The PDK used here is IHP SG13G2 with a modified .lib file: the timing, capacitance and power values were changed, while the .lef, .gds and wire RC files are unchanged. All results below are for the modified .lib, and differ from what the original PDK gives.

===== src/rtl/uparc_muldiv_ctrl_pkg.sv =====
// ---------------------------------------------------------------------------
// uparc_muldiv_ctrl_pkg : shared widths, op encodings and FSM states for the
// multiply/divide sequencer.  Rev 1.0
// ---------------------------------------------------------------------------
`default_nettype none

`ifndef UPARC_REG_WIDTH
`define UPARC_REG_WIDTH 32
`endif

package uparc_muldiv_ctrl_pkg;

  localparam int REG_WIDTH = `UPARC_REG_WIDTH;

  localparam logic [2:0] UPARC_MD_MULT  = 3'd0;
  localparam logic [2:0] UPARC_MD_MULTU = 3'd1;
  localparam logic [2:0] UPARC_MD_DIV   = 3'd2;
  localparam logic [2:0] UPARC_MD_DIVU  = 3'd3;
  localparam logic [2:0] UPARC_MD_MTHI  = 3'd4;
  localparam logic [2:0] UPARC_MD_MTLO  = 3'd5;

  typedef enum logic [1:0] {
    ST_IDLE  = 2'd0,
    ST_START = 2'd1,
    ST_WAIT  = 2'd2
  } md_state_t;

  function automatic logic md_is_div(input logic [2:0] code);
    return (code == UPARC_MD_DIV) || (code == UPARC_MD_DIVU);
  endfunction

  function automatic logic md_is_signed(input logic [2:0] code);
    return (code == UPARC_MD_MULT) || (code == UPARC_MD_DIV);
  endfunction

endpackage

`default_nettype wire


===== src/rtl/uparc_muldiv_ctrl.sv =====
// ---------------------------------------------------------------------------
// uparc_muldiv_ctrl : HI/LO owner and start/wait sequencer for the mul/div
// datapaths.  Optional: UPARC_MULDIV_DIVZERO_SKIP_EN.  Rev 1.0
// ---------------------------------------------------------------------------
`default_nettype none

module uparc_muldiv_ctrl
  import uparc_muldiv_ctrl_pkg::*;
(
  input  logic                 clk,
  input  logic                 nrst,
  input  logic                 op_valid,
  input  logic [2:0]           op_code,
  input  logic [REG_WIDTH-1:0] op_rs,
  input  logic [REG_WIDTH-1:0] op_rt,
  output logic                 op_ready,
  input  logic                 rd_req,
  input  logic                 rd_sel,
  output logic [REG_WIDTH-1:0] rd_data,
  output logic                 rd_stall,
  output logic                 busy,
  output logic                 mul_start,
  output logic                 mul_signd,
  output logic [REG_WIDTH-1:0] mul_a,
  output logic [REG_WIDTH-1:0] mul_b,
  input  logic                 mul_ready,
  input  logic [2*REG_WIDTH-1:0] mul_product,
  output logic                 div_start,
  output logic                 div_signd,
  output logic [REG_WIDTH-1:0] div_dividend,
  output logic [REG_WIDTH-1:0] div_divisor,
  input  logic                 div_ready,
  input  logic [REG_WIDTH-1:0] div_quotient,
  input  logic [REG_WIDTH-1:0] div_remainder,
  output logic [REG_WIDTH-1:0] hi,
  output logic [REG_WIDTH-1:0] lo
);

  md_state_t            state;
  logic [REG_WIDTH-1:0] opa;
  logic [REG_WIDTH-1:0] opb;
  logic                 unit_div;
  logic                 signd;
  logic                 div_zero_skip;
  logic                 sel_mul;
  logic                 sel_div;

`ifdef UPARC_MULDIV_DIVZERO_SKIP_EN
  assign div_zero_skip = md_is_div(op_code) && (op_rt == '0);
`else
  assign div_zero_skip = 1'b0;
`endif

  // nrst gating keeps op_ready low while reset is held even with op_valid up
  assign op_ready = nrst && (state == ST_IDLE) && op_valid && (op_code <= UPARC_MD_MTLO);
  assign busy     = (state != ST_IDLE);
  assign rd_data  = rd_sel ? hi : lo;
  assign rd_stall = rd_req && busy;

  assign sel_mul = busy && !unit_div;
  assign sel_div = busy && unit_div;

  assign mul_start    = sel_mul && (state == ST_START);
  assign mul_signd    = sel_mul && signd;
  assign mul_a        = sel_mul ? opa : '0;
  assign mul_b        = sel_mul ? opb : '0;
  assign div_start    = sel_div && (state == ST_START);
  assign div_signd    = sel_div && signd;
  assign div_dividend = sel_div ? opa : '0;
  assign div_divisor  = sel_div ? opb : '0;

  always_ff @(posedge clk or negedge nrst) begin
    if (!nrst) begin
      state    <= ST_IDLE;
      hi       <= '0;
      lo       <= '0;
      opa      <= '0;
      opb      <= '0;
      unit_div <= 1'b0;
      signd    <= 1'b0;
    end else begin
      case (state)
        ST_IDLE: begin
          if (op_ready) begin
            if (op_code == UPARC_MD_MTHI) begin
              hi <= op_rs;
            end else if (op_code == UPARC_MD_MTLO) begin
              lo <= op_rs;
            end else if (div_zero_skip) begin
              hi <= op_rs;
              lo <= '1;
            end else begin
              opa      <= op_rs;
              opb      <= op_rt;
              unit_div <= md_is_div(op_code);
              signd    <= md_is_signed(op_code);
              state    <= ST_START;
            end
          end
        end
        ST_START: begin
          state <= ST_WAIT;
        end
        ST_WAIT: begin
          if (!unit_div && mul_ready) begin
            {hi, lo} <= mul_product;
            state    <= ST_IDLE;
          end else if (unit_div && div_ready) begin
            hi    <= div_remainder;
            lo    <= div_quotient;
            state <= ST_IDLE;
          end
        end
        default: begin
          state <= ST_IDLE;
        end
      endcase
    end
  end

endmodule

`default_nettype wire


===== config.mk =====
export PLATFORM = ihp-sg13g2
export DESIGN_NAME = uparc_muldiv_ctrl
export DESIGN_NICKNAME = d
export VERILOG_FILES = /design/src/rtl/uparc_muldiv_ctrl_pkg.sv /design/src/rtl/uparc_muldiv_ctrl.sv
export SDC_FILE = /design/constraint.sdc
export NUM_CORES = 1
export LEC_CHECK = 0
export BUFFER_PORTS_ARGS = -buffer_cell sg13g2_buf_2
export CELL_PAD_IN_SITES_DETAIL_PLACEMENT = 1
export CELL_PAD_IN_SITES_GLOBAL_PLACEMENT = 2
export CORE_MARGIN = 20
export CORE_UTILIZATION = 28
export DETAILED_ROUTE_END_ITERATION = 16
export LIB_FILES = /design/modified/sg13g2_stdcell_typ_1p20V_25C.lib
export PLACE_DENSITY_LB_ADDON = 0.08
export RECOVER_POWER = 25
export SLEW_MARGIN = 15
export SYNTH_ARGS = -nofsm -noshare
export SYNTH_HDL_FRONTEND = slang
export SYNTH_SLANG_ARGS = --single-unit

===== constraint.sdc =====
create_clock -name clk -period 1 [get_ports clk]
set_input_delay 0.05 -clock clk [delete_from_list [all_inputs] [get_ports clk]]
set_output_delay 0.05 -clock clk [all_outputs]
set_load 0.02 [all_outputs]

===== ihp-sg13g2_excerpts/config.mk =====
# Excerpt of ihp-sg13g2/config.mk
# The design's config.mk overrides what is set with ?=.
export DONT_USE_CELLS += \
sg13g2_lgcp_1 \
sg13g2_sighold \
sg13g2_slgcp_1 \
sg13g2_dfrbp_2
export MIN_ROUTING_LAYER    ?= Metal2
export MAX_ROUTING_LAYER    ?= Metal5

===== ihp-sg13g2_excerpts/tech.lef =====
# Excerpt of ihp-sg13g2/lef/sg13g2_tech.lef
LAYER Metal1
  TYPE ROUTING ;
  DIRECTION HORIZONTAL ;
  PITCH 0.42 ;
  WIDTH 0.16 ;
END Metal1
LAYER Metal2
  TYPE ROUTING ;
  DIRECTION VERTICAL ;
  PITCH 0.48 ;
  WIDTH 0.20 ;
END Metal2
LAYER Metal3
  TYPE ROUTING ;
  DIRECTION HORIZONTAL ;
  PITCH 0.42 ;
  WIDTH 0.20 ;
END Metal3
LAYER Metal4
  TYPE ROUTING ;
  DIRECTION VERTICAL ;
  PITCH 0.48 ;
  WIDTH 0.20 ;
END Metal4
LAYER Metal5
  TYPE ROUTING ;
  DIRECTION HORIZONTAL ;
  PITCH 0.42 ;
  WIDTH 0.20 ;
END Metal5
# Excerpt of ihp-sg13g2/lef/sg13g2_stdcell.lef
SITE CoreSite
  CLASS CORE ;
  SIZE 0.48 BY 3.78 ;
END CoreSite

===== ihp-sg13g2_excerpts/setRC.tcl =====
# Excerpt of ihp-sg13g2/setRC.tcl
# kohm/um and pF/um, for estimates until the routed wires are extracted.
set_layer_rc -layer Metal2 -resistance 2.53519E-03 -capacitance 1.69121E-04
set_layer_rc -layer Metal3 -resistance 1.54329E-03 -capacitance 1.82832E-04
set_layer_rc -layer Metal4 -resistance 6.31424E-04 -capacitance 1.66454E-04
set_layer_rc -layer Metal5 -resistance 6.84051E-04 -capacitance 8.57431E-05
set_wire_rc -signal -resistance 2.07259E-03 -capacitance 1.73072E-04
set_wire_rc -clock -resistance 2.48603E-03 -capacitance 1.44812E-04

===== ihp-sg13g2_excerpts/modified/cells.lib =====
/* modified .lib (not the original values) */
/* An excerpt, not the whole library; the values are the modified ones that the flow read. Cells:
   for some kinds of gate, the type with the most instances after synthesis (run 1). Some cells of
   the worst setup path after synthesis (run 1) are included. Delay tables are given for some arcs
   of that path, cut to the rows and columns near its slews and loads. Where several tables fit an
   arc's edges, the slowest sets its delay; tables that set no delay on this path are left out. The
   other tables are samples, cut to their first index points. Other cells, attributes and tables are
   omitted. */
/* /design/modified/sg13g2_stdcell_typ_1p20V_25C.lib (modified) */
library (sg13g2_stdcell_typ_1p20V_25C) {
  delay_model : table_lookup;
  capacitive_load_unit (1,pf);
  leakage_power_unit : "1pW";
  time_unit : "1ns";
  voltage_unit : "1V";
  input_threshold_pct_fall : 50;
  input_threshold_pct_rise : 50;
  nom_voltage : 1.2;
  output_threshold_pct_fall : 50;
  output_threshold_pct_rise : 50;
  slew_lower_threshold_pct_fall : 20;
  slew_lower_threshold_pct_rise : 20;
  slew_upper_threshold_pct_fall : 80;
  slew_upper_threshold_pct_rise : 80;
  power_lut_template (POWER_7x7ds1) {
    variable_1 : input_transition_time;
    variable_2 : total_output_net_capacitance;
  }
  lu_table_template (TIMING_DELAY_7x7ds1) {
    variable_1 : input_net_transition;
    variable_2 : total_output_net_capacitance;
  }
  power_lut_template (passive_POWER_7x1ds1) {
    variable_1 : input_transition_time;
  }
  cell (sg13g2_a22oi_1) {
    area : 10.8486;
    cell_leakage_power : 244.402;
    pin (Y) {
      direction : "output";
      function : "!((A1*A2)+(B1*B2))";
      timing () {
        related_pin : "A1";
        timing_sense : negative_unate;
        timing_type : combinational;
        cell_rise (TIMING_DELAY_7x7ds1) {
          index_1 ("0.0186, 0.0966, 0.174");
          index_2 ("0.001, 0.0234");
          values ( \
            "0.0405565, 0.139162", \
            "0.061521, 0.164142", \
            "0.0739879, 0.184934" \
          );
        }
      }
    }
    pin (A1) {
      direction : "input";
      capacitance : 0.00291739;
      rise_capacitance : 0.00289574;
      fall_capacitance : 0.00293905;
    }
    pin (A2) {
      direction : "input";
      capacitance : 0.00290995;
      rise_capacitance : 0.00295824;
      fall_capacitance : 0.00286167;
    }
    pin (B1) {
      direction : "input";
      capacitance : 0.0028556;
      rise_capacitance : 0.00298455;
      fall_capacitance : 0.00272666;
    }
    pin (B2) {
      direction : "input";
      capacitance : 0.00283447;
      rise_capacitance : 0.00289406;
      fall_capacitance : 0.00277488;
    }
  }
  cell (sg13g2_and2_1) {
    area : 9.072;
    cell_leakage_power : 319.255;
    pin (X) {
      direction : "output";
      function : "(A*B)";
      timing () {
        related_pin : "A";
        timing_sense : positive_unate;
        timing_type : combinational;
        cell_rise (TIMING_DELAY_7x7ds1) {
          index_1 ("0.0186, 0.0966");
          index_2 ("0.001, 0.0234");
          values ( \
            "0.0424304, 0.0864525", \
            "0.0630318, 0.107677" \
          );
        }
      }
      internal_power () {
        related_pin : "B";
        rise_power (POWER_7x7ds1) {
          index_1 ("0.0186, 0.0966");
          index_2 ("0.001, 0.0234, 0.039");
          values ( \
            "0.01184, 0.0124498, 0.0124533", \
            "0.0114664, 0.0120123, 0.0121583" \
          );
        }
      }
    }
    pin (A) {
      direction : "input";
      capacitance : 0.00320363;
      rise_capacitance : 0.00320591;
      fall_capacitance : 0.00320133;
    }
    pin (B) {
      direction : "input";
      capacitance : 0.00319551;
      rise_capacitance : 0.00326277;
      fall_capacitance : 0.00312825;
    }
  }
  cell (sg13g2_buf_1) {
    area : 7.2576;
    cell_leakage_power : 295.65;
    pin (X) {
      direction : "output";
      function : "A";
      timing () {
        related_pin : "A";
        timing_sense : positive_unate;
        timing_type : combinational;
        cell_rise (TIMING_DELAY_7x7ds1) {
          index_1 ("0.0186, 0.0966");
          index_2 ("0.039, 0.0648");
          values ( \
            "0.128702, 0.186963", \
            "0.156229, 0.214399" \
          );
        }
      }
    }
    pin (A) {
      direction : "input";
      capacitance : 0.0028066;
      rise_capacitance : 0.00284299;
      fall_capacitance : 0.00277022;
    }
  }
  cell (sg13g2_buf_2) {
    area : 9.072;
    pin (X) {
      direction : "output";
      function : "A";
      timing () {
        related_pin : "A";
        timing_sense : positive_unate;
        timing_type : combinational;
        cell_rise (TIMING_DELAY_7x7ds1) {
          index_1 ("0.0186, 0.0966, 0.174");
          index_2 ("0.001, 0.0468, 0.078");
          values ( \
            "0.0454153, 0.102224, 0.137673", \
            "0.0757418, 0.133426, 0.168836", \
            "0.0953637, 0.154247, 0.189713" \
          );
        }
      }
    }
    pin (A) {
      direction : "input";
      capacitance : 0.00324788;
      rise_capacitance : 0.00330212;
      fall_capacitance : 0.00319364;
    }
  }
  cell (sg13g2_buf_4) {
    area : 14.5152;
    pin (X) {
      direction : "output";
      function : "A";
      timing () {
        related_pin : "A";
        timing_sense : positive_unate;
        timing_type : combinational;
        cell_rise (TIMING_DELAY_7x7ds1) {
          index_1 ("0.0186, 0.0966");
          index_2 ("0.001, 0.0936");
          values ( \
            "0.0573988, 0.118642", \
            "0.0911752, 0.153377" \
          );
        }
      }
    }
    pin (A) {
      direction : "input";
      capacitance : 0.00459067;
      rise_capacitance : 0.00478541;
      fall_capacitance : 0.00439594;
    }
  }
  cell (sg13g2_dfrbpq_1) {
    area : 48.9888;
    cell_leakage_power : 1092.5;
    pin (Q) {
      direction : "output";
      function : "IQ";
      timing () {
        related_pin : "CLK";
        timing_sense : non_unate;
        timing_type : rising_edge;
        cell_rise (TIMING_DELAY_7x7ds1) {
          index_1 ("0.0186, 0.0966");
          index_2 ("0.001, 0.0234, 0.039");
          values ( \
            "0.126613, 0.17946, 0.214546", \
            "0.157045, 0.210359, 0.245539" \
          );
        }
      }
    }
    pin (CLK) {
      direction : "input";
      capacitance : 0.00310204;
      rise_capacitance : 0.00332567;
      fall_capacitance : 0.00284114;
      internal_power () {
        rise_power (passive_POWER_7x1ds1) {
          index_1 ("0.0186, 0.0966, 0.174");
          values ( \
            "0.0171225, 0.0165238, 0.0165647" \
          );
        }
      }
    }
    pin (D) {
      direction : "input";
      capacitance : 0.00158997;
      rise_capacitance : 0.00157867;
      fall_capacitance : 0.00160129;
    }
    pin (RESET_B) {
      direction : "input";
      capacitance : 0.00569706;
      rise_capacitance : 0.00570818;
      fall_capacitance : 0.00568779;
    }
    ff (IQ,IQN) {
      clear : "RESET_B'";
      clocked_on : "CLK";
      next_state : "D";
    }
  }
  cell (sg13g2_inv_1) {
    area : 5.4432;
    cell_leakage_power : 156.878;
    pin (Y) {
      direction : "output";
      function : "!(A)";
      timing () {
        related_pin : "A";
        timing_sense : negative_unate;
        timing_type : combinational;
        cell_rise (TIMING_DELAY_7x7ds1) {
          index_1 ("0.0186, 0.0966, 0.174");
          index_2 ("0.001, 0.0234");
          values ( \
            "0.0148066, 0.0611258", \
            "0.02868, 0.0917129", \
            "0.0356107, 0.115942" \
          );
        }
      }
    }
    pin (A) {
      direction : "input";
      capacitance : 0.00289612;
      rise_capacitance : 0.00294839;
      fall_capacitance : 0.00284387;
    }
  }
  cell (sg13g2_mux2_1) {
    area : 18.144;
    cell_leakage_power : 522.239;
    pin (X) {
      direction : "output";
      function : "(!S*A0)+(S*A1)";
      timing () {
        related_pin : "A1";
        timing_sense : positive_unate;
        timing_type : combinational;
        cell_fall (TIMING_DELAY_7x7ds1) {
          index_1 ("0.0186, 0.0966");
          index_2 ("0.001, 0.0234");
          values ( \
            "0.105723, 0.187227", \
            "0.140256, 0.222836" \
          );
        }
      }
      timing () {
        related_pin : "S";
        timing_sense : negative_unate;
        timing_type : combinational;
        when : "(A0 * !A1)";
        cell_fall (TIMING_DELAY_7x7ds1) {
          index_1 ("0.0186, 0.0966, 0.174");
          index_2 ("0.001, 0.0234");
          values ( \
            "0.151082, 0.223106", \
            "0.187471, 0.259417", \
            "0.21066, 0.282477" \
          );
        }
      }
      internal_power () {
        related_pin : "S";
        rise_power (POWER_7x7ds1) {
          index_1 ("0.0186, 0.0966");
          index_2 ("0.001, 0.0234");
          values ( \
            "0.012889, 0.0134295", \
            "0.0127593, 0.0132724" \
          );
        }
      }
    }
    pin (A0) {
      direction : "input";
      capacitance : 0.00239127;
      rise_capacitance : 0.00242779;
      fall_capacitance : 0.00235475;
    }
    pin (A1) {
      direction : "input";
      capacitance : 0.00248076;
      rise_capacitance : 0.00251713;
      fall_capacitance : 0.0024444;
    }
    pin (S) {
      direction : "input";
      capacitance : 0.00434327;
      rise_capacitance : 0.00438307;
      fall_capacitance : 0.00430347;
    }
  }
  cell (sg13g2_nand2b_1) {
    area : 9.072;
    cell_leakage_power : 207.075;
    pin (Y) {
      direction : "output";
      function : "!(!A_N*B)";
      timing () {
        related_pin : "A_N";
        timing_sense : positive_unate;
        timing_type : combinational;
        cell_rise (TIMING_DELAY_7x7ds1) {
          index_1 ("0.0186, 0.0966, 0.174");
          index_2 ("0.001, 0.0234, 0.039");
          values ( \
            "0.0562571, 0.126968, 0.173971", \
            "0.0922764, 0.163604, 0.210808", \
            "0.114993, 0.186973, 0.234103" \
          );
        }
      }
    }
    pin (A_N) {
      direction : "input";
      capacitance : 0.00253366;
      rise_capacitance : 0.00256747;
      fall_capacitance : 0.00249985;
    }
    pin (B) {
      direction : "input";
      capacitance : 0.00341867;
      rise_capacitance : 0.00355239;
      fall_capacitance : 0.00328496;
    }
  }
  cell (sg13g2_nor2_1) {
    area : 7.2576;
    cell_leakage_power : 169.164;
    pin (Y) {
      direction : "output";
      function : "!(A+B)";
    }
    pin (A) {
      direction : "input";
      capacitance : 0.00328393;
      rise_capacitance : 0.00325315;
      fall_capacitance : 0.00331471;
    }
    pin (B) {
      direction : "input";
      capacitance : 0.00315258;
      rise_capacitance : 0.00323219;
      fall_capacitance : 0.00307297;
    }
  }
  cell (sg13g2_nor2b_1) {
    area : 9.072;
    pin (Y) {
      direction : "output";
      function : "!(A+!B_N)";
      timing () {
        related_pin : "B_N";
        timing_sense : positive_unate;
        timing_type : combinational;
        cell_rise (TIMING_DELAY_7x7ds1) {
          index_1 ("0.0186, 0.0966");
          index_2 ("0.001, 0.0234");
          values ( \
            "0.0589503, 0.166623", \
            "0.0864518, 0.194328" \
          );
        }
      }
    }
    pin (A) {
      direction : "input";
      capacitance : 0.00315736;
      rise_capacitance : 0.00323717;
      fall_capacitance : 0.00307755;
    }
    pin (B_N) {
      direction : "input";
      capacitance : 0.0024472;
      rise_capacitance : 0.00247982;
      fall_capacitance : 0.0024146;
    }
  }
  cell (sg13g2_o21ai_1) {
    area : 9.072;
    cell_leakage_power : 258.346;
    pin (Y) {
      direction : "output";
      function : "!((A1+A2)*B1)";
      timing () {
        related_pin : "A1";
        timing_sense : negative_unate;
        timing_type : combinational;
        cell_rise (TIMING_DELAY_7x7ds1) {
          index_1 ("0.0186, 0.0966, 0.174");
          index_2 ("0.001, 0.0234, 0.039");
          values ( \
            "0.0521364, 0.174429, 0.258168", \
            "0.0743717, 0.199705, 0.283664", \
            "0.0888295, 0.221337, 0.305603" \
          );
        }
      }
    }
    pin (A1) {
      direction : "input";
      capacitance : 0.00357384;
      rise_capacitance : 0.00367203;
      fall_capacitance : 0.00347566;
    }
    pin (A2) {
      direction : "input";
      capacitance : 0.00354104;
      rise_capacitance : 0.00373919;
      fall_capacitance : 0.00334288;
    }
    pin (B1) {
      direction : "input";
      capacitance : 0.00340221;
      rise_capacitance : 0.0034976;
      fall_capacitance : 0.00330682;
    }
  }
  cell (sg13g2_or2_1) {
    area : 9.072;
    cell_leakage_power : 164.3;
    pin (X) {
      direction : "output";
      function : "(A+B)";
      timing () {
        related_pin : "A";
        timing_sense : positive_unate;
        timing_type : combinational;
        cell_rise (TIMING_DELAY_7x7ds1) {
          index_1 ("0.0186, 0.0966");
          index_2 ("0.001, 0.0234");
          values ( \
            "0.040584, 0.0880855", \
            "0.0673419, 0.11522" \
          );
        }
      }
    }
    pin (A) {
      direction : "input";
      capacitance : 0.00246875;
      rise_capacitance : 0.0024593;
      fall_capacitance : 0.00247819;
    }
    pin (B) {
      direction : "input";
      capacitance : 0.00229712;
      rise_capacitance : 0.00234896;
      fall_capacitance : 0.00224527;
    }
  }
}

The following results are with the modified .lib, not the original.
* The excerpt's cells in the synthesized netlist (run 1)
** Instances and area
- mux2_1 :: count 291, area 5279.9 sq um
- dfrbpq_1 :: count 132, area 6466.5 sq um
- and2_1 :: count 131, area 1188.4 sq um
- buf_1 :: count 24, area 174.2 sq um
- buf_2 :: count 11, area 99.8 sq um
- nor2_1 :: count 4, area 29.0 sq um
- inv_1 :: count 4, area 21.8 sq um
- buf_4 :: count 3, area 43.5 sq um
- nor2b_1 :: count 3, area 27.2 sq um
- o21ai_1 :: count 3, area 27.2 sq um
- nand2b_1 :: count 2, area 18.1 sq um
- a22oi_1 :: count 1, area 10.8 sq um
- or2_1 :: count 1, area 9.1 sq um
- types not in the excerpt (7) :: count 17, area 364.7 sq um
- total :: count 627, area 13760.4 sq um

* Cell delays on the worst setup path before layout (run 1)
No wires, ideal clock.
** Launch
- Path kind :: flip-flop to flip-flop
- Clock arrival at the launching flip-flop :: 0.0000 ns
** Arc by arc
- dfrbpq_1 :: pins CLK -> Q, edge in and out rise -> rise, input slew 0.0000 ns, fanout 3, output load 0.0113 pF, cell delay 0.1435 ns
- nor2b_1 :: pins B_N -> Y, edge in and out rise -> rise, input slew 0.0458 ns, fanout 1, output load 0.0033 pF, cell delay 0.0796 ns
- buf_2 :: pins A -> X, edge in and out rise -> rise, input slew 0.0409 ns, fanout 4, output load 0.0141 pF, cell delay 0.0705 ns
- buf_4 :: pins A -> X, edge in and out rise -> rise, input slew 0.0334 ns, fanout 10, output load 0.0361 pF, cell delay 0.0871 ns
- buf_1 :: pins A -> X, edge in and out rise -> rise, input slew 0.0429 ns, fanout 10, output load 0.0438 pF, cell delay 0.1482 ns
- mux2_1 :: pins S -> X, edge in and out rise -> fall, input slew 0.1508 ns, fanout 1, output load 0.0024 pF, cell delay 0.2083 ns
- mux2_1 :: pins A1 -> X, edge in and out fall -> fall, input slew 0.0371 ns, fanout 1, output load 0.0016 pF, cell delay 0.1161 ns
** At the end point
- Arrival time :: 0.8533 ns
- Data required time :: 0.9002 ns
- Path slack :: 0.0469 ns

The following results are with the modified .lib, not the original.
==> summary.md, run 1 <==
| Metric | Value |
|---|---|
| Max-fanout violation count | `1` |
| RSZ-0062 raised after global routing | `true` |
| Final core occ | `about half` |
| Synth-to-layout area growth | `76.4%` |
| Crit. End Element | `register` |
| Hold Path Cell Cnt | `4` |
| Clock Tree Buf Depth | `3` |
| Final Setup Violations | `183` |
| Final net count | `about 1.5k` |
| I/O Buffers | `432` |
| PnR worst setup slack | `-0.0690 ns` |
| Initial DRC count | `225` |
| Row Count | `57` |
| Gr usage total | `9.18%` |
| Syn Inst Count | `627` |
| Clock Sinks | `132` |
| FF+latch count, synth | `between 100 and 150` |
| Yosys cell types | `20` |
| Hold Crit Class | `input port to register` |
| Avg Synthesized Cell Area | `21.9 um^2` |
| Final Max Tran Viols | `0` |
| Via-to-Cell Ratio | `5.50` |
| Core area | `47,700 um^2` |
| Final period util | `107%` |
| Critical path arrival | `1.28 ns` |
| Final Skew | `0.00527 ns` |
| CTS tree | `done` |
| WL Metal2 | `27.2 mm` |
| Antenna violations before repair | `0` |
| N_diodes | `0` |
| Vias | `6,925` |
| Worst Setup Start Kind | `register` |
| CP Class | `register to register` |
| Syn Std Cell Area | `13,800 um^2` |
| Leakage power | `around 3000 nW` |
| Die height | `between 200 and 300 um` |
| FF+latch area | `6470 um^2` |
| Metal3 WL | `approximately 24 mm` |
| Worst-Skew Late Latency | `0.32 ns` |
| Vias in the first global route | `7,925` |
| Worst EP required | `roughly 1.2 ns` |
| Failing checks | `fanout limit, setup timing` |
| FF-to-FF path depth | `6` |
| Die area | `68,500 um^2` |
| Hold Worst Slack | `0.0509 ns` |
| DRT antenna net count | `0` |
| Fmax | `approximately 940 MHz` |
| Post-route DRC | `0` |
| Status | `finished with violations` |
| Reg clk slew, reported paths | `0.02 ns` |
| HPWL reported at the end of detailed placement | `39.5 mm` |
| Area leader, netlist | `dfrbpq_1` |
| Ys Warns | `1` |
| Die Wd | `roughly 260 um` |
| Area of the multi-input gates | `around 6800 um^2` |
| Metal4 WL | `219 um` |
| Yosys top cell area share | `between 40% and 50%` |
| Syn nets | `829` |
| Post-synthesis sequential area ratio | `between 40% and 50%` |
| FILL cells | `2,901` |
| Top post-synthesis cells by area | `dfrbpq_1, mux2_1, and2_1, buf_1, buf_8` |
| Min Tclk post-route | `between 1 and 1.5 ns` |
| Max-cap violations | `0` |
| Power per cell area | `1670 nW/um^2` |
| Grt total ovfl | `0` |
| Max VDD drop | `approximately 22 mV` |
| Crit Path Max Fanout | `6` |
| Starting Density | `28.9%` |
| CTS Root Cell | `buf_8` |
| Final Wtd Congestion | `about 0.61` |
| H-tree levels | `5` |
| Largest net degree at the start of global routing | `17` |
| Routed wire length | `51.2 mm` |
| CTS buffer count | `49` |
| First-pass GRT wire length | `~68 mm` |
| IO Pins | `433` |
| Least-Margin Pin Slew | `0.226 ns` |
| Drt wl/cell | `about 41 um` |
| Share of layout cells above drive strength 1 | `52.5%` |
| N_taps | `0` |
| Relative max-transition margin | `91.0%` |
| Hold Violations, Final | `0` |
| Drt first pass iters | `4` |
## power breakdown
part	internal, mW	total [mW]	switching, mW
Sequential	15.2	16.4	1.25
Clock	9.63	11.9	2.25
Combinational	8.60	12.3	3.70
Total	33.4	40.6	7.20
## cell type report
type                            count  share of cell area, %
Clock buffer                       53                   6.35
Inverter                            5                  0.142
Multi-Input combinational cell    442                   28.0
Sequential cell                   132                   26.7
Timing Repair Buffer              628                   38.8
## what timing repair did
| action | CTS | global route |
|---|---|---|
| hold buffers | 68 | 0 |
| resized for setup | 118 | 202 |
| pin swaps | 6 | 3 |
| hold endpoints to repair | 72 | 0 |
| setup endpoints to repair | 197 | 255 |
| setup buffers | 9 | 12 |
## synth_stat cells, drive strengths merged
| master | instances |
|---|---|
| buf | 48 |
| nand2b | 2 |
| nand3 | 1 |
| mux2 | 291 |
| nor2 | 6 |
| or2 | 1 |
| o21ai | 3 |
| nand2 | 2 |
| nor2b | 3 |
| dfrbpq | 132 |
| nand4 | 1 |
| and2 | 131 |
| a22oi | 1 |
| inv | 5 |
## placed cells by master, fill, tap and decap left out, types with 3 or more instances in the layout
master           n
and2_1          55
and2_2          76
buf_1           39
buf_16          41
buf_2          329
buf_4            9
buf_8          195
dfrbpq_1       129
dfrbpq_2         3
dlygate4sd3_1   68
inv_1            3
mux2_1         291
nor2_2           4
o21ai_1          3
## cells by family (layout without fill, tap and decap cells)
family	after synthesis	after routing	synth area share (%)
AO/OA/AOI/OAI	4	4	0.277
buffers and inverters	53	686	4.71
flip-flops	132	132	47.0
multiplexers	291	291	38.4
AND/OR/NAND/NOR	147	147	9.65
## critical path, stage by stage (launching register included)
cell and delay [ns]:
dfrbpq_2 0.16, mux2_1 0.18, nand2_2 0.07, a22oi_1 0.16, buf_4 0.15, buf_8 0.07
mux2_1 0.17
## layer usage
metal	part of all wire, %	GRT usage [%]	up-vias
Metal4	0.43	0	0
Metal5	0	0	-
Metal1	-	-	3549
Metal2	53	21.2	3338
Metal3	46	16.0	38
## registers in the layout (all words and copies together), names as in the netlist
signal / flops
hi: 32
lo: 32
opa: 32
opb: 32
state: 2
signd: 1
unit_div: 1
## path summary, 6_finish.rpt
kind / startpoint / to / slack (ns)
hold reg to reg: opa[8] / opa[8] / 0.29
setup / recovery: unit_div / lo[13] / -0.07
setup reg to reg: unit_div / lo[13] / -0.07
max in group asynchronous: nrst / opa[20] / 0.25
hold / removal: op_code[2] / state[0] / 0.05
min in group asynchronous: nrst / opb[17] / 0.13
## stage by stage
| stage | area, um^2 | setup TNS (ns) | instances | worst slack [ns] | total power, mW |
|---|---|---|---|---|---|
| floorplan | 13800 | 0 | 627 | 0.0469 | 20.9 |
| global placement | 18400 | -3.61 | 1121 | -0.0989 | 26.0 |
| detailed placement | 18400 | -4.81 | 1121 | -0.121 | 26.1 |
| CTS | 22300 | -11.39 | 1250 | -0.0987 | 39.3 |
| global route | 24300 | -24.64 | 1260 | -0.159 | 41.7 |
| finish | 24300 | -6.67 | 1260 | -0.0690 | 40.6 |
(Power assumes the default switching activity.)
==> run 2, diff against run 1 <==
--- a/config.mk
+++ b/config.mk
@@ -11,6 +11,7 @@
 export CORE_MARGIN = 20
 export CORE_UTILIZATION = 28
 export DETAILED_ROUTE_END_ITERATION = 16
+export GPL_TIMING_DRIVEN = 0
 export LIB_FILES = /design/modified/sg13g2_stdcell_typ_1p20V_25C.lib
 export PLACE_DENSITY_LB_ADDON = 0.08
 export RECOVER_POWER = 25
The following results are with the modified .lib, not the original.
==> run 2 against run 1 <==
The run still ends with fanout limit, setup timing unresolved. Count of clock-buffer cells in the layout unchanged. Design area up 5.9%. Combinational power grew 12%. Critical path type unchanged.
==> summary.md, run 2 (synthesis gave the netlist of run 1 again) <==
| Metric | Value |
|---|---|
| CP delay by family, top | `buffers and inverters` |
| WL Metal2 | `27.9 mm (+2.5%)` |
| Fmax | `899 MHz (-3.9%)` |
| Max VDD drop | `22.5 mV (+0.30%)` |
| Crit-path cells | `nor2_2 -> buf_1 -> nand3_1 -> nor2_2 -> buf_2 -> buf_8 -> buf_16 -> buf_16 -> buf_16 -> mux2_1` |
| Combinational share of power | `32.8% (+2.5 points)` |
| CTS buffer count | `49 (unchanged)` |
| Area of the multi-input gates | `6800 um^2 (about the same)` |
| Status | `finished with violations` |
| Worst-Skew Late Latency | `0.32 ns (about the same)` |
| Via-to-Cell Ratio | `5.51 (+0.18%)` |
| WP depth | `10 (+4)` |
| Hold Crit Class | `input port to register` |
| Clock share of power | `28.4% (-0.9 points)` |
| CTS tree | `done` |
| Switch Pwr | `7.42 mW (+3.2%)` |
| Hold Violations, Final | `0 (unchanged)` |
| Final Wtd Congestion | `0.606 (-0.15%)` |
| Largest net degree at the start of global routing | `17 (unchanged)` |
| Crit path buffers/inverters | `6 (+4)` |
| Power per cell area | `1630 nW/um^2 (-2.5%)` |
| R2r setup slk | `-0.11 ns (-0.04 ns)` |
| Grt total ovfl | `0 (unchanged)` |
| Setup_tns | `-16.91 ns (-10.24 ns)` |
| Final Skew | `0.00350 ns (-0.00177 ns)` |
| Share of layout cells above drive strength 1 | `53.6% (+1.0 points)` |
| Min Tclk post-route | `1.11 ns (+0.0435 ns)` |
| Most frequent cells in the layout | `buf_2, mux2_1, buf_8` |
| Final period util | `111% (+4.3 points)` |
| FF+latch area | `6470 um^2 (unchanged)` |
| Die Wd | `262 um (unchanged)` |
| RSZ-0062 raised after global routing | `true` |
| Sw Ratio | `17.7% (-0.027 points)` |
| CP Class | `register to register` |
| Placed cell count | `1,125 (+0.36%)` |
| Final net count | `1,494 (+2.3%)` |
| Metal3 WL | `25.2 mm (+6.0%)` |
| Post-route DRC | `0 (unchanged)` |
| Starting Density | `28.9% (unchanged)` |
| Worst Setup Start Kind | `register` |
| Die height | `262 um (unchanged)` |
| Final core occ | `53.9% (+3.0 points)` |
| N_taps | `0 (unchanged)` |
| N_diodes | `0 (unchanged)` |
| R2r endpoint | `opa[4]` |
| Vias | `7,125 (+2.9%)` |
| Final Setup Violations | `251 (+37%)` |
| Core area | `47,700 um^2 (unchanged)` |
| Worst r2r src | `state[0]` |
| Metal4 WL | `485 um (+120%)` |
| Critical path arrival | `1.33 ns (+0.05 ns)` |
| Cell mode on critical path | `buf_16` |
| DRT antenna net count | `0 (unchanged)` |
| Slowest CP cell | `mux2_1` |
| Slowest stage delay, CP | `0.17 ns (about the same)` |
| Leakage power | `2940 nW (-0.82%)` |
| Clock Sinks | `132 (unchanged)` |
| Final Max Tran Viols | `0 (unchanged)` |
| Antenna violations before repair | `0 (unchanged)` |
| Reg clk slew, reported paths | `0.02 ns (about the same)` |
| FF-to-FF path depth | `10 (+4)` |
| IO Pins | `433 (unchanged)` |
| Least-Margin Pin Slew | `0.223 ns (-0.00310 ns)` |
| I/O Buffers | `431 (-0.23%)` |
| Max-fanout violation count | `1 (unchanged)` |
| FILL cells | `2,829 (-2.5%)` |
| Drt wl/cell | `41.4 um (+1.9%)` |
| H-tree levels | `5 (unchanged)` |
| Die area | `68,500 um^2 (unchanged)` |
| Crit Path Max Fanout | `8 (+2)` |
| Crit. End Element | `register` |
| First-pass GRT wire length | `73.1 mm (+6.9%)` |
| CTS Root Cell | `buf_8` |
| HPWL reported at the end of detailed placement | `41.5 mm (+5.2%)` |
| Initial DRC count | `217 (-3.6%)` |
| CP startpoint | `state[0]` |
| Relative max-transition margin | `91.1% (+0.12 points)` |
| Total Power | `42.0 mW (+3.3%)` |
| Sequential fraction of design power | `38.7% (-1.8 points)` |
| Commonest non-fill, non-tap cell in the layout | `buf_2` |
| Worst EP required | `1.21 ns (about the same)` |
| Gr usage total | `9.95% (+0.77 points)` |
| Drt first pass iters | `4 (unchanged)` |
| Internal power | `34.5 mW (+3.4%)` |
| Failing checks | `fanout limit, setup timing` |
| Max-cap violations | `0 (unchanged)` |
| PnR worst setup slack | `-0.112 ns (-0.0435 ns)` |
| Vias in the first global route | `8,232 (+3.9%)` |
| Clock Tree Buf Depth | `3 (unchanged)` |
| Row Count | `57 (unchanged)` |
| Routed wire length | `53.5 mm (+4.6%)` |
| Non-Filler Instances | `1,294 (+2.7%)` |
| Critical Path End | `opa[4]` |
| Synth-to-layout area growth | `86.9%` |
[run 2: timing repair]
action | in CTS | in global routing
setup endpoints to repair | 262 | 279
pin swaps | 13 | 4
setup buffers | 39 | 18
hold buffers | 67 | 0
gates resized for setup | 386 | 123
endpoints found under the hold margin | 70 | 0
[run 2: power by group through the flow]
stage	clock network, mW	logic (mW)	registers, mW
finish	11.9	13.8	16.2
global route	12.3	14.3	16.5
CTS	12.0	13.2	16.3
detailed placement	0	9.60	16.3
global placement	0	9.37	16.3
floorplan	0	4.27	16.6
[run 2: area by class of cell]
cell class | count | area share [%]
inverters | 5 | 0.120
plain buffers | 45 | 5.26
repair buffers | 617 | 37.0
clock buffers | 53 | 5.99
flip-flops and latches | 132 | 25.2
multi-input cells | 442 | 26.4
[run 2: worst min-delay path, delay by kind of cell]
family	cells	cell delay, ns
muxes	1	0.12
AOI/OAI and AO/OA	1	0.04
buffers and inverters	2	0.11
[run 2: worst min path at each step]
stage,start,endpoint,cells after the start
3_5_place_dp,op_rt[16],opb[16],2
6_report,div_ready,state[1],4
2_1_floorplan,nrst,hi[0],0
3_3_place_gp,op_rt[1],opb[1],2
4_1_cts,div_ready,state[1],4
5_1_grt,div_ready,state[1],4
[run 2: through the flow]
stage	setup WS, ns	instance area [um^2]	hold WS, ns
global route	-0.189	25700	0.0219
floorplan	0.0469	13800	0.129
finish	-0.112	25700	0.0223
global placement	-1.59	17700	0.224
detailed placement	-1.28	18200	0.228
CTS	-0.135	25000	0.000120
[run 2: metal layers]
metal   part of all wire [%]  track usage [%]  vias up
Metal5                     0                0        -
Metal4                  0.91           0.0567        0
Metal3                    47             16.9       44
Metal2                    52             23.5     3453
Metal1                     -                -     3628
==> run 3, diff against run 2 <==
==> constraint.sdc (replaced) <==
create_clock -name clk -period 1.02 [get_ports clk]
set_input_delay 0.051 -clock clk [delete_from_list [all_inputs] [get_ports clk]]
set_output_delay 0.051 -clock clk [all_outputs]
set_load 0.02 [all_outputs]
The following results are with the modified .lib, not the original.
==> run 3 against run 2 <==
Fmax is 1.1% higher. Utilization down 0.17 points. First-iteration DRC count is 2.8% lower. Highest routed layer unchanged. Clock power about the same. The flow still finishes with violations (fanout limit, setup timing). Worst hold slack better by 0.0011 ns. Setup slack improved by 0.032 ns. Sequential cell count unchanged.
==> summary.md, run 3 (synthesis gave the netlist of run 1 again) <==
| Metric | Value |
|---|---|
| Status | `finished with violations` |
| Failing checks | `fanout limit, setup timing` |
| DP Area | `18,200 um^2 (unchanged)` |
| Critical path arrival | `1.32 ns (about the same)` |
| Most frequent cells in the layout | `buf_2, mux2_1, buf_8` |
| Final Setup Violations | `206 (-18%)` |
| CTS Root Cell | `buf_8` |
| Share of layout cells above drive strength 1 | `53.3% (-0.24 points)` |
| Drt wl/cell | `41.3 um (-0.20%)` |
| Antenna violations before repair | `0 (unchanged)` |
| Reg clk slew, reported paths | `0.02 ns (about the same)` |
| Initial DRC count | `211 (-2.8%)` |
| Die height | `262 um (unchanged)` |
| PnR worst setup slack | `-0.0802 ns (+0.0323 ns)` |
| Row Count | `57 (unchanged)` |
| Final Max Tran Viols | `0 (unchanged)` |
| Starting Density | `28.9% (unchanged)` |
| Routed wire length | `53.5 mm (about the same)` |
| Die Wd | `262 um (unchanged)` |
| Cell mode on critical path | `buf_16` |
| Sw Ratio | `17.7% (+0.022 points)` |
| N_diodes | `0 (unchanged)` |
| Non-Filler Instances | `1,296 (+0.15%)` |
| Drt first pass iters | `4 (unchanged)` |
| Final period util | `108% (-3.4 points)` |
| First-pass GRT wire length | `73.0 mm (-0.20%)` |
| Internal power | `33.7 mW (-2.3%)` |
| Slowest stage delay, CP | `0.17 ns (about the same)` |
| Worst EP required | `1.24 ns (+0.03 ns)` |
| Gr usage total | `9.93% (-0.014 points)` |
| Final core occ | `53.8% (-0.17 points)` |
| Sequential fraction of design power | `38.8% (about the same)` |
| Combinational share of power | `32.7% (about the same)` |
| Slowest CP cell | `mux2_1` |
| Worst-Skew Late Latency | `0.32 ns (about the same)` |
| HPWL reported at the end of detailed placement | `41.5 mm (unchanged)` |
| Crit Path Max Fanout | `8 (unchanged)` |
| RSZ-0062 raised after global routing | `true` |
| Hold Crit Class | `input port to register` |
| Leakage power | `2940 nW (about the same)` |
| Core area | `47,700 um^2 (unchanged)` |
| Placed cell count | `1,125 (unchanged)` |
| Post-route DRC | `0 (unchanged)` |
| Synth-to-layout area growth | `86.3%` |
| Vias in the first global route | `8,223 (-0.11%)` |
| Vias | `7,111 (-0.20%)` |
| Clock share of power | `28.5% (about the same)` |
| DRT antenna net count | `0 (unchanged)` |
| N_taps | `0 (unchanged)` |
| Final Cell Area | `25,600 um^2 (-0.32%)` |
| Crit-path cells | `nor2_2 -> buf_1 -> nand3_1 -> nor2_2 -> buf_2 -> buf_8 -> buf_16 -> buf_16 -> buf_16 -> mux2_1` |
| CTS buffer count | `49 (unchanged)` |
| H-tree levels | `5 (unchanged)` |
| I/O Buffers | `431 (unchanged)` |
| Final Wtd Congestion | `0.606 (unchanged)` |
| Max-fanout violation count | `1 (unchanged)` |
| Clock Sinks | `132 (unchanged)` |
| Die area | `68,500 um^2 (unchanged)` |
| IO Pins | `433 (unchanged)` |
| Switch Pwr | `7.27 mW (-2.1%)` |
| Largest net degree at the start of global routing | `17 (unchanged)` |
| Min Tclk post-route | `1.10 ns (-0.0123 ns)` |
| Grt total ovfl | `0 (unchanged)` |
| Relative max-transition margin | `91.2% (about the same)` |
| Commonest non-fill, non-tap cell in the layout | `buf_2` |
| CTS tree | `done` |
| Max VDD drop | `29.5 mV (+31%)` |
| Crit. End Element | `register` |
| Fmax | `909 MHz (+1.1%)` |
| Least-Margin Pin Slew | `0.221 ns (-0.00150 ns)` |
| Hold Violations, Final | `0 (unchanged)` |
| Final net count | `1,496 (+0.13%)` |
| Final Skew | `0.00330 ns (-0.000201 ns)` |
| Via-to-Cell Ratio | `5.49 (-0.35%)` |
| Clock Tree Buf Depth | `3 (unchanged)` |
| CP Class | `register to register` |
| Max-cap violations | `0 (unchanged)` |
| Worst Setup Start Kind | `register` |
| Power per cell area | `1600 nW/um^2 (-1.9%)` |
| Worst slack at placement | `-1.27 ns (+0.0190 ns)` |
## run 3: through the flow
stage | power, mW | setup TNS [ns] | hold slack, ns
detailed placement | 25.4 | -145.76 | 0.229
finish | 41.0 | -10.38 | 0.0234
global placement | 25.2 | -293.14 | 0.225
global route | 42.1 | -28.91 | 0.0229
CTS | 40.5 | -16.62 | 0.00112
floorplan | 20.5 | 0 | 0.130
## run 3: power by group through the flow
stage / logic (mW) / registers (mW) / clock network, mW
detailed placement: 9.41 / 16.0 / 0
floorplan: 4.19 / 16.3 / 0
global route: 13.9 / 16.2 / 12.0
global placement: 9.19 / 16.0 / 0
finish: 13.4 / 15.9 / 11.7
CTS: 12.8 / 15.9 / 11.8
## run 3: path summary, 6_finish.rpt
| path | startpoint | endpoint | slack, ns | depth (start not counted) |
|---|---|---|---|---|
| setup / recovery | state[1] | opb[27] | -0.08 | 10 |
| hold / removal | div_ready | state[1] | 0.02 | 4 |
| setup reg to reg | state[1] | opb[27] | -0.08 | 10 |
| hold reg to reg | lo[16] | lo[16] | 0.29 | 1 |
| max in group asynchronous | nrst | opb[22] | 0.44 | 4 |
| min in group asynchronous | nrst | opb[20] | 0.10 | 2 |
## run 3: area by class of cell
| type | instances | area [um^2] |
|---|---|---|
| timing repair buffer | 619 | 9460 |
| clock buffer | 53 | 1540 |
| sequential | 132 | 6470 |
| buffer | 45 | 1330 |
| multi-input combinational | 442 | 6800 |
| inverter | 5 | 30.8 |
| fill | 2830 | 22000 |
## run 3: what timing repair did
action,4_1_cts,5_1_grt
hold buffers,67,0
setup buffers,38,22
resized for setup,371,133
endpoints found under the hold margin,70,0
setup endpoints to repair,256,275
pin swaps,13,6
gates cloned,0,0
## run 3: critical path, delay by kind of cell, from the launching register on
family	cells	cell delay [ns]
DFF	1	0.15
and+or+nand+nor	3	0.28
muxes	1	0.17
buffers and inverters	6	0.39
## run 3: routing by layer
layer / track usage, % / wire length [um] / vias to the layer above
Metal1: - / - / 3631
Metal2: 23.4 / 28100 / 3447
Metal3: 16.9 / 25200 / 33
Metal4: 0.0567 / 219 / 0
Metal5: 0 / 0 / -
